`config.mk`:
```
export PLATFORM = asap7
export DESIGN_NAME = bin2bcd_seq
export DESIGN_NICKNAME = d
export VERILOG_FILES = /design/src/rtl/bin2bcd_seq.sv
export SDC_FILE = /design/constraint.sdc
export NUM_CORES = 1
export LEC_CHECK = 0
export BUFFER_PORTS_ARGS = -buffer_cell BUFx2_ASAP7_75t_R
export CAP_MARGIN = 20
export CORE_UTILIZATION = 45
export CORNER = TC
export CTS_CLUSTER_DIAMETER = 10
export DETAILED_ROUTE_END_ITERATION = 8
export GPL_TIMING_DRIVEN = 0
export PLACE_DENSITY = 0.78
export SKIP_CTS_REPAIR_TIMING = 1
export SYNTH_ARGS = -nofsm -noshare
export SYNTH_HDL_FRONTEND = slang
export SYNTH_SLANG_ARGS = --single-unit
```
`constraint.sdc`:
```
# times in ps, capacitances in fF
create_clock -name clk -period 270 [get_ports clk]
set_input_delay 13.5 -clock clk [delete_from_list [all_inputs] [get_ports clk]]
set_output_delay 13.5 -clock clk [all_outputs]
set_load 2 [all_outputs]
```
`src/rtl/bin2bcd_seq.sv`:
```
// Sequential double-dabble binary-to-BCD converter: one shift per cycle, fixed latency.
// Optional macro BIN2BCD_BLANK_EN adds a registered leading-zero blanking output.
`timescale 1ns/1ps
module bin2bcd_seq #(
  parameter int unsigned BIN_W  = 14,
  parameter int unsigned DIGITS = 4
) (
  input  logic                  clk,
  input  logic                  reset,
  input  logic                  start,
  input  logic [BIN_W-1:0]      bin,
  output logic                  ready,
  output logic                  done_tick,
  output logic [4*DIGITS-1:0]   bcd,
`ifdef BIN2BCD_BLANK_EN
  output logic [DIGITS-1:0]     blank,
`endif
  output logic                  overflow
);

  localparam int unsigned CntW = $clog2(BIN_W + 1);

  typedef enum logic [1:0] {
    StIdle = 2'd0,
    StOp   = 2'd1,
    StDone = 2'd2
  } state_e;

  state_e            state_q;
  logic [BIN_W-1:0]  op_q;
  logic [CntW-1:0]   cnt_q;

  logic [4*DIGITS-1:0] adj;
  logic [4*DIGITS-1:0] dig_next;
  logic                carry;

  // Add-3 correction on every digit, then shift the operand MSB into the units digit.
  always_comb begin
    adj = '0;
    for (int k = 0; k < int'(DIGITS); k++) begin
      adj[4*k +: 4] = (bcd[4*k +: 4] > 4'd4) ? bcd[4*k +: 4] + 4'd3 : bcd[4*k +: 4];
    end
    dig_next = {adj[4*DIGITS-2:0], op_q[BIN_W-1]};
    carry    = adj[4*DIGITS-1];
  end

`ifdef BIN2BCD_BLANK_EN
  localparam logic [DIGITS-1:0] BlankRst = ~DIGITS'(1);

  logic [DIGITS-1:0] blank_next;

  // Bit k is set when digit k and every digit above it are zero; units digit never blanks.
  always_comb begin
    blank_next = '0;
    blank_next[DIGITS-1] = (dig_next[4*DIGITS-1 -: 4] == 4'd0);
    for (int k = int'(DIGITS) - 2; k >= 1; k--) begin
      blank_next[k] = blank_next[k+1] && (dig_next[4*k +: 4] == 4'd0);
    end
    blank_next[0] = 1'b0;
  end
`endif

  always_ff @(posedge clk or posedge reset) begin
    if (reset) begin
      state_q   <= StIdle;
      ready     <= 1'b1;
      done_tick <= 1'b0;
      bcd       <= '0;
      overflow  <= 1'b0;
      op_q      <= '0;
      cnt_q     <= '0;
`ifdef BIN2BCD_BLANK_EN
      blank     <= BlankRst;
`endif
    end else begin
      unique case (state_q)
        StIdle: begin
          if (start) begin
            op_q     <= bin;
            bcd      <= '0;
            overflow <= 1'b0;
            cnt_q    <= CntW'(BIN_W);
            ready    <= 1'b0;
            state_q  <= StOp;
`ifdef BIN2BCD_BLANK_EN
            blank    <= BlankRst;
`endif
          end
        end
        StOp: begin
          bcd      <= dig_next;
          op_q     <= {op_q[BIN_W-2:0], 1'b0};
          overflow <= overflow | carry;
          cnt_q    <= cnt_q - CntW'(1);
`ifdef BIN2BCD_BLANK_EN
          blank    <= blank_next;
`endif
          if (cnt_q == CntW'(1)) begin
            state_q   <= StDone;
            done_tick <= 1'b1;
          end
        end
        StDone: begin
          done_tick <= 1'b0;
          ready     <= 1'b1;
          state_q   <= StIdle;
        end
        default: begin
          done_tick <= 1'b0;
          ready     <= 1'b1;
          state_q   <= StIdle;
        end
      endcase
    end
  end

endmodule

```
==> results of run 1 <==
## worst max-delay path, stage by stage, from the launching register on
cell         delay (ps)
DFFASRHQNx1          89
OA21x2               38
BUFx4f               28
OA211x2              42
AOI21x1              14
## metrics by stage
stage / worst slack, ps / hold slack, ps
after CTS: 36.5 / -30.8
after global routing: 29.1 / 3.35
final: 37.7 / 3.95
after detailed placement: 38.7 / 33.0
after global placement: 41.0 / 38.0
after floorplan: 54.4 / 20.2
## final cells by class
class	count	area, sq um
tie	39	1.71
multi-input combinational	123	13.3
buffer	12	1.44
timing repair buffer	41	3.25
fill	373	28.5
sequential	39	14.8
clock buffer	8	0.787
inverter	42	1.87
tap	60	1.75
## worst min path at each step
stage                         end  slack [ps]  cells past startpoint
after detailed placement  op_q[3]          33                      2
after global placement    op_q[0]          38                      2
final                     op_q[4]           4                      4
after floorplan           op_q[0]          20                      1
after global routing      op_q[6]           3                      5
after CTS                 op_q[4]         -31                      2
## metal layers
layer / vias up / track usage / wire [microns]
M3: 152 / 0.138 / 296
M1: 884 / - / -
M2: 1314 / 0.155 / 219
M6: 0 / 0 / 0
M4: 24 / 0.0271 / 63
M7: - / 0 / 0
M5: 0 / 0.0244 / 22
## power breakdown
| group | internal [uW] | switching [uW] |
|---|---|---|
| sequential | 280 | 87.1 |
| clock | 47.2 | 54.1 |
| combinational | 313 | 279 |
## cell usage after synthesis
library cell  instances  share of area
OA21x2                4          0.013
INVx1                40          0.056
BUFx3                 3         0.0083
AOI211x1              2          0.011
AO22x1                1         0.0042
OAI22x1               2         0.0093
AO221x2               3          0.015
BUFx2                 3         0.0070
OR3x2                 1         0.0032
AND2x2                1         0.0028
XNOR2x1               1         0.0056
OR2x2                 1         0.0028
OAI21x1               4          0.015
AO32x1                9          0.033
AND5x1                2         0.0074
NOR2x1                6          0.017
AO21x1               27          0.075
DFFASRHQNx1          39           0.47
AND2x4                1         0.0046
INVx2                 2         0.0037
OA211x2              17          0.063
NAND2x2               1         0.0046
OR3x1                 1         0.0028
BUFx4f                1         0.0037
AOI21x1              14          0.052
AND4x1                6          0.019
AND3x1                7          0.019
NAND2x1               8          0.022
BUFx12f               1         0.0083
TIEHIx1               1         0.0014
AOI22x1               1         0.0046
BUFx6f                4          0.019
XNOR2x2               3          0.015
## cell usage in the layout, fill, tap and decap left out, drive strengths merged
cell type	n
AO22	1
OR2	1
AOI21	14
OAI22	2
AOI211	2
AND3	7
AND4	6
NOR2	6
AO32	9
OA211	17
OR3	2
AO221	3
OAI21	4
OA21	4
INV	42
AOI22	1
TIEHI	39
AND2	2
BUF	61
XNOR2	4
AND5	2
DFFASRHQN	39
AO21	27
NAND2	9
## cell families after synthesis
group / after synthesis
other: 1
AND/OR/NAND/NOR: 35
flip-flops: 39
AO/OA/AOI/OAI: 84
buffers and inverters: 54
XOR/XNOR: 4
## registers in the layout, summed over array words and instances, names as in the netlist
name and count:
done_tick 1, state_q 2, ready 1, bcd 16
cnt_q 4, overflow 1, op_q 14
==> flow_summary_export.csv, run 1 <==
group,metric,value,unit
synth,yosys.area_share.xor_xnor,0.0209,
timing,max_freq,4.31,GHz
hold_path,hold_path_class,"input pin to async pin",
synth,syn_inst,217,
synth,synth-compound-area-share,0.296,
setup_path,startpoint,"state_q[1]",
setup_path,rr_endpoint,"op_q[13]",
placed_design,port_buffers,35,
outcome,outcome,"finished, final reports clean",
timing,relSlewSlack,0.755,
timing,hold_viol,0,
cells_and_area,diodes,0,
cells_and_area,final_layout_size_suffix_gt1_frac,0.313,
setup_path,cp.arrival,266,ps
synth,yosys.area_share.simple,0.106,
clock_tree,cts_max_level,2,
clock_tree,clkTransAtPathRegs,35,ps
setup_path,worstPathRequired,304,ps
run,max-cap-violations,0,
clock_tree,cts.path.max_buffers,2,
placed_design,dp.cells,352,
power,p_leak,0.0262,uW
timing,tightest_slew,78.3,ps
placed_design,placed_area,37.8,sq um
power,power,1060,uW
synth,avgSynthCellArea,0.145,sq um
placed_design,dp_hpwl,452,microns
timing,tns,0,ps
detailed_routing,route.detailed.drc,0,
setup_path,worst-r2r-cell-count,4,
setup_path,r2r-start,"state_q[1]",
synth,synth_seq_cells,39,
die,fp.dieH,10.4,microns
setup_path,cp-end-kind,"flip-flop",
power,power_density,27300,nW/um^2
die,die_area,107,sq um
detailed_routing,vias,2374,
timing,period_needed,232,ps
power,ir_drop,5.64,mV
die,fp-row-count,30,
setup_path,crit_type,"flip-flop to flip-flop",
setup_path,critPathCapture,"op_q[13]",
detailed_routing,drt_iter0_drc,53,
setup_path,worstSetupStartpointType,"flip-flop",
clock_tree,root_buffer,"BUFx2",
cells_and_area,design_area,38.9,sq um
clock_tree,clkSinkCount,39,
global_routing,grt_pass1_wl,998,microns
timing,finClkSkew,4.37,ps
timing,report.final.slew_viol_count,0,
synth,synthAdderAreaFrac,0,
placed_design,place.gp.congestion,0.533,
clock_tree,cts_tree,"built",
global_routing,grt_max_degree,17,
detailed_routing,drt_wl_total,601,microns
setup_path,cp_max_fo,10,
detailed_routing,routed_via_density,6.52,
clock_tree,cts_inserted_buffers,5,
global_routing,grt_pass1_vias,2187,
synth,synth_cell_types,33,
cells_and_area,fin_util,0.577,
cells_and_area,fin_nets,320,
timing,finalSetupViolations,0,
die,fp.coreArea,67.4,sq um
die,die_w,10.4,microns
timing,rsz0062_at_grt,"no",
cells_and_area,stdcell_count,364,
detailed_routing,ant_nets,0,
synth,ys_seq_area_frac,0.470,
synth,synth_comb_area_leader,"compound AO/OA/AOI/OAI gates",
detailed_routing,drt_pass1_iterations,4,
detailed_routing,wl_per_cell,1.65,microns
global_routing,grt-ovfl-total,0,
global_routing,gr-usage-all-layers,0.0703,
cells_and_area,area_growth,23.7,%
synth,ys_warn_count,1,
timing,finalCritPeriodShare,0.860,
die,ios,36,
die,start_util,0.467,
synth,syn-cell-area,31.4,sq um
clock_tree,clk_latency,53,ps
setup_path,rrSetupSlack,38,ps
(Power assumes the default switching activity.)
==> run 2: changes to the inputs <==
--- a/config.mk
+++ b/config.mk
@@ -9,10 +9,9 @@
 export CAP_MARGIN = 20
 export CORE_UTILIZATION = 45
 export CORNER = TC
-export CTS_CLUSTER_DIAMETER = 10
 export DETAILED_ROUTE_END_ITERATION = 8
 export GPL_TIMING_DRIVEN = 0
-export PLACE_DENSITY = 0.78
+export PLACE_DENSITY = 0.67
 export SKIP_CTS_REPAIR_TIMING = 1
 export SYNTH_ARGS = -nofsm -noshare
 export SYNTH_HDL_FRONTEND = slang
==> constraint.sdc (replaced) <==
# times in ps, capacitances in fF
create_clock -name clk -period 240 [get_ports clk]
set_input_delay 12 -clock clk [delete_from_list [all_inputs] [get_ports clk]]
set_output_delay 12 -clock clk [all_outputs]
set_load 2 [all_outputs]
==> run 2 against run 1 <==
Effect of this change: first-iteration DRC count increased by 11%; count of clock-buffer cells in the layout decreased by 1; clock skew increased by 0.49 ps; die area unchanged; via count decreased by 0.21%; register-to-register slack got worse by 31 ps; sequential share of layout area decreased by 0.099 points; clock power increased by 15%; global-route usage increased by 0.078 points; core utilization increased by 0.15 points; non-clock buffer count increased by 2; critical path type unchanged; critical endpoint is now op_q[8]; largest cell class unchanged; highest routed layer unchanged.
==> flow_summary_export.csv, run 2 (synthesis results as in run 1) <==
group,metric,value,unit
cells_and_area,final_layout_size_suffix_gt1_frac,0.318,
detailed_routing,m3_length,300,microns
timing,hold_viol,0,
placed_design,port_buffers,35,
setup_path,cp_top_family,"compound AO/OA/AOI/OAI gates",
global_routing,gr-usage-all-layers,0.0710,
global_routing,grt_pass1_wl,997,microns
cells_and_area,fin_util,0.579,
clock_tree,cts_max_level,2,
cells_and_area,area_growth,24.0,%
setup_path,cp.depth,4,
detailed_routing,wl_per_cell,1.70,microns
timing,period_needed,233,ps
clock_tree,clkTransAtPathRegs,36,ps
global_routing,grt_max_degree,31,
power,power_density,30700,nW/um^2
cells_and_area,diodes,0,
cells_and_area,final_common_cell,"BUFx2",
setup_path,cpPeakStageDelay,90,ps
die,fp.dieH,10.4,microns
cells_and_area,final-seq-area,14.8,sq um
power,p_leak,0.0263,uW
timing,report.final.slew_viol_count,0,
power,swShare,0.400,
timing,finalCritPeriodShare,0.972,
global_routing,grt_pass1_vias,2183,
detailed_routing,vias,2369,
clock_tree,cts_inserted_buffers,5,
global_routing,grt-ovfl-total,0,
die,die_area,107,sq um
setup_path,startpoint,"state_q[1]",
timing,max_freq,4.28,GHz
setup_path,r2r-start,"state_q[1]",
clock_tree,cts_tree,"built",
detailed_routing,wl_m4,57,microns
cells_and_area,fin_nets,322,
setup_path,crit_type,"flip-flop to flip-flop",
setup_path,worstPathRequired,275,ps
timing,finalSetupViolations,0,
die,die_w,10.4,microns
clock_tree,cts.path.max_buffers,2,
power,switchingPower,479,uW
outcome,outcome,"finished, final reports clean",
hold_path,hold_path_class,"input pin to flip-flop",
timing,rsz0062_at_grt,"no",
setup_path,worstSetupStartpointType,"flip-flop",
power,ir_drop,5.31,mV
hold_path,min_from,"bin[10]",
detailed_routing,drt_iter0_drc,59,
placed_design,dp_hpwl,436,microns
setup_path,cp.buffers_inverters,1,
clock_tree,root_buffer,"BUFx2",
power,internal_power,720,uW
setup_path,worst-r2r-cell-count,4,
detailed_routing,routed.top_layer,"M5",
cells_and_area,multi_input_area,13.3,sq um
cells_and_area,top_regs,"bcd: 16 flops, op_q: 14 flops, cnt_q: 4 flops",
setup_path,crit_slowest_cell,"DFFASRHQNx1",
power,p_comb_frac,0.561,
setup_path,cp_max_fo,10,
die,fp-row-count,30,
clock_tree,clkSinkCount,39,
placed_design,place.gp.congestion,0.536,
power,power_frac_clock,0.096,
setup_path,cp.arrival,268,ps
setup_path,critPathCapture,"op_q[8]",
detailed_routing,route.detailed.drc,0,
run,max-cap-violations,0,
die,fp.coreArea,67.4,sq um
setup_path,rr_endpoint,"op_q[8]",
setup_path,cp-end-kind,"flip-flop",
timing,finClkSkew,4.86,ps
detailed_routing,drt_wl_total,620,microns
cells_and_area,nFillCells,379,
detailed_routing,routed_via_density,6.49,
detailed_routing,drt_pass1_iterations,2,
timing,tns,0,ps
timing,relSlewSlack,0.789,
die,ios,36,
detailed_routing,ant_nets,0,
cells_and_area,top_register,"bcd",
cells_and_area,final_cell_mix,"50 x BUFx2, 39 x INVx1, 39 x DFFASRHQNx1, 39 x TIEHIx1, 27 x AO21x1",
detailed_routing,m2_length,241,microns
power,seqPwrFrac,0.343,
die,start_util,0.467,
timing,tightest_slew,67.7,ps
clock_tree,clk_latency,53,ps
setup_path,crit_chain,"OA21x2 > BUFx4f > OA211x2 > AOI21x1",
setup_path,rrSetupSlack,7,ps
cells_and_area,largest_reg_flops,16,
==> run 2: cell types whose count changed in the layout (fill, tap and decap cells not counted), sizes merged <==
cell  delta
BUF      +1
==> run 2: how the worst min path moves through the flow <==
stage | to | slack [ps] | depth (start not counted)
CTS | op_q[11] | -40 | 2
floorplan | op_q[0] | 19 | 1
detailed placement | op_q[11] | 25 | 2
finish | op_q[10] | 1 | 5
global placement | op_q[0] | 36 | 2
global route | op_q[3] | 0.7 | 5
==> run 2: power groups by stage <==
stage	clock [uW]	combinational (uW)	sequential (uW)
floorplan	0	568	404
global placement	0	662	417
detailed placement	0	669	417
CTS	117	672	411
global route	121	703	418
finish	116	672	411
==> run 2: final cells by class <==
cell class,count,share of cell area
Buffer,12,0.0370
Inverter,42,0.0482
Sequential cell,39,0.379
Clock buffer,7,0.0191
Multi-Input combinational cell,123,0.341
Tap cell,60,0.0449
Timing Repair Buffer,43,0.0868
Tie cell,39,0.0438
==> run 2: stage by stage <==
step / setup WS (ps) / std cells / area (sq um) / total power (uW) / hold WS [ps]
2_1_floorplan: 24.4 / 255 / 33.1 / 972 / 18.7
3_3_place_gp: 7.86 / 350 / 37.4 / 1080 / 36.2
5_1_grt: 0.606 / 365 / 39.0 / 1240 / 0.669
6_report: 6.62 / 365 / 39.0 / 1200 / 1.09
3_5_place_dp: 7.14 / 351 / 37.7 / 1090 / 24.9
4_1_cts: 5.50 / 358 / 38.5 / 1200 / -40.3
==> run 2: per-layer routing <==
metal  vias to the layer above  track usage
M1                         887            -
M4                          25       0.0253
M3                         149        0.139
M2                        1308        0.161
M7                           -            0
M5                           0       0.0224
M6                           0            0
==> run 2: worst reg2reg max path: cells and delay by family, from the launching register on <==
family	cells	stage delay, ps
AOI/OAI and AO/OA	3	96
DFF	1	90
buffers and inverters	1	29
==> run 3: changes to the inputs <==
--- a/config.mk
+++ b/config.mk
@@ -11,7 +11,7 @@
 export CORNER = TC
 export DETAILED_ROUTE_END_ITERATION = 8
 export GPL_TIMING_DRIVEN = 0
-export PLACE_DENSITY = 0.67
+export PLACE_DENSITY_LB_ADDON = 0.1
 export SKIP_CTS_REPAIR_TIMING = 1
 export SYNTH_ARGS = -nofsm -noshare
 export SYNTH_HDL_FRONTEND = slang
==> run 3 against run 2 <==
Effect of this change: core utilization is 0.41 points higher; clock power down 20%; global-route usage decreased by 0.11 points; critical path type unchanged; die area unchanged.
==> flow_summary_export.csv, run 3 (synthesis results as in run 1) <==
group,metric,value,unit
setup_path,cp.arrival,266,ps
detailed_routing,routed_via_density,6.41,
timing,hold_viol,0,
clock_tree,cts.path.max_buffers,2,
cells_and_area,final_common_cell,"BUFx2",
outcome,outcome,"finished, final reports clean",
timing,tightest_slew,75.0,ps
global_routing,grt_max_degree,32,
timing,layout_setup_ws,9.28,ps
setup_path,cp.buffers_inverters,1,
detailed_routing,vias,2383,
run,max-cap-violations,0,
clock_tree,clkSinkCount,39,
timing,finalSetupViolations,0,
timing,period_needed,231,ps
detailed_routing,drt_iter0_drc,66,
setup_path,crit_type,"flip-flop to flip-flop",
cells_and_area,largest_reg_flops,16,
setup_path,worstSetupStartpointType,"flip-flop",
setup_path,cp_top_family,"compound AO/OA/AOI/OAI gates",
setup_path,cpPeakStageDelay,91,ps
placed_design,place.gp.congestion,0.526,
detailed_routing,wl_per_cell,1.63,microns
setup_path,cp_max_fo,10,
placed_design,dp_hpwl,440,microns
clock_tree,clk_latency,55,ps
die,die_area,107,sq um
cells_and_area,fin_util,0.583,
cells_and_area,area_growth,24.9,%
detailed_routing,ant_nets,0,
global_routing,grt_pass1_wl,983,microns
die,fp.coreArea,67.4,sq um
power,power,1170,uW
die,ios,36,
clock_tree,cts_tree,"built",
cells_and_area,top_register,"bcd",
timing,tns,0,ps
cells_and_area,final_cell_mix,"57 x BUFx2, 39 x INVx1, 39 x DFFASRHQNx1, 39 x TIEHIx1, 27 x AO21x1",
die,fp-row-count,30,
detailed_routing,route.detailed.drc,0,
timing,finalCritPeriodShare,0.961,
placed_design,dp_slack,8.67,ps
detailed_routing,m3_length,303,microns
setup_path,cp-end-kind,"flip-flop",
cells_and_area,fin_nets,328,
setup_path,worstPathRequired,276,ps
global_routing,grt-ovfl-total,0,
clock_tree,cts_inserted_buffers,5,
cells_and_area,diodes,0,
power,p_leak,0.0264,uW
cells_and_area,final_layout_size_suffix_gt1_frac,0.333,
power,power_density,29900,nW/um^2
setup_path,crit_chain,"OA21x2 > BUFx4f > OA211x2 > AOI21x1",
timing,report.final.slew_viol_count,0,
die,fp.dieH,10.4,microns
detailed_routing,m2_length,232,microns
clock_tree,root_buffer,"BUFx2",
global_routing,gr-usage-all-layers,0.0699,
timing,max_freq,4.33,GHz
detailed_routing,drt_wl_total,607,microns
detailed_routing,drt_pass1_iterations,3,
timing,finClkSkew,5.87,ps
placed_design,port_buffers,35,
power,ir_drop,5.50,mV
detailed_routing,wl_m4,49,microns
clock_tree,clkTransAtPathRegs,38,ps
die,start_util,0.467,
die,die_w,10.4,microns
timing,relSlewSlack,0.766,
global_routing,grt_pass1_vias,2261,
cells_and_area,top_regs,"bcd: 16 flops, op_q: 14 flops, cnt_q: 4 flops",
timing,rsz0062_at_grt,"no",
hold_path,hold_path_class,"input pin to flip-flop",
setup_path,crit_slowest_cell,"DFFASRHQNx1",
clock_tree,cts_max_level,2,
[run 3: cell type report]
cell class                 count  area (sq um)
clock inverter                 2         0.146
tap                           60          1.75
multi-input combinational    123          13.3
buffer                        12          1.44
clock buffer                   6         0.437
timing repair buffer          49          3.82
sequential                    39          14.8
tie                           39          1.71
fill                         410          28.1
inverter                      42          1.88
[run 3: path summary, 6_finish.rpt]
path	startpoint	end	slack [ps]	cells past startpoint
setup / recovery	state_q[1]	op_q[9]	9	4
hold / removal	bin[13]	op_q[13]	0.1	5
setup reg to reg	state_q[1]	op_q[9]	9	4
hold reg to reg	op_q[8]	op_q[8]	54	1
max in group asynchronous	reset	ready	188	5
min in group asynchronous	reset	op_q[5]	6	5
[run 3: tightest hold or removal path: cells and delay by family]
kind	cells	cell delay, ps
buffers and inverters	2	21
AO/OA/AOI/OAI	3	43
[run 3: power breakdown]
group	switching, uW	internal, uW	total, uW
Sequential	98.2	314	412
Combinational	313	354	667
Clock	64.1	28.8	92.9
Total	476	697	1170
[run 3: through the flow]
| step | area, sq um | std cells | hold slack, ps |
|---|---|---|---|
| 4_1_cts | 38.3 | 359 | -41.8 |
| 2_1_floorplan | 33.1 | 255 | 18.7 |
| 3_5_place_dp | 37.7 | 351 | 22.6 |
| 6_report | 39.3 | 372 | 0.135 |
| 3_3_place_gp | 37.4 | 350 | 36.0 |
| 5_1_grt | 39.3 | 372 | 0.675 |
[run 3: routing by layer]
metal / share of wire / global-route usage / vias to the layer above
M7: 0 / 0 / -
M6: 0 / 0 / 0
M5: 0.036 / 0.0259 / 0
M4: 0.081 / 0.0242 / 26
M3: 0.50 / 0.137 / 129
M2: 0.38 / 0.156 / 1328
M1: - / - / 900
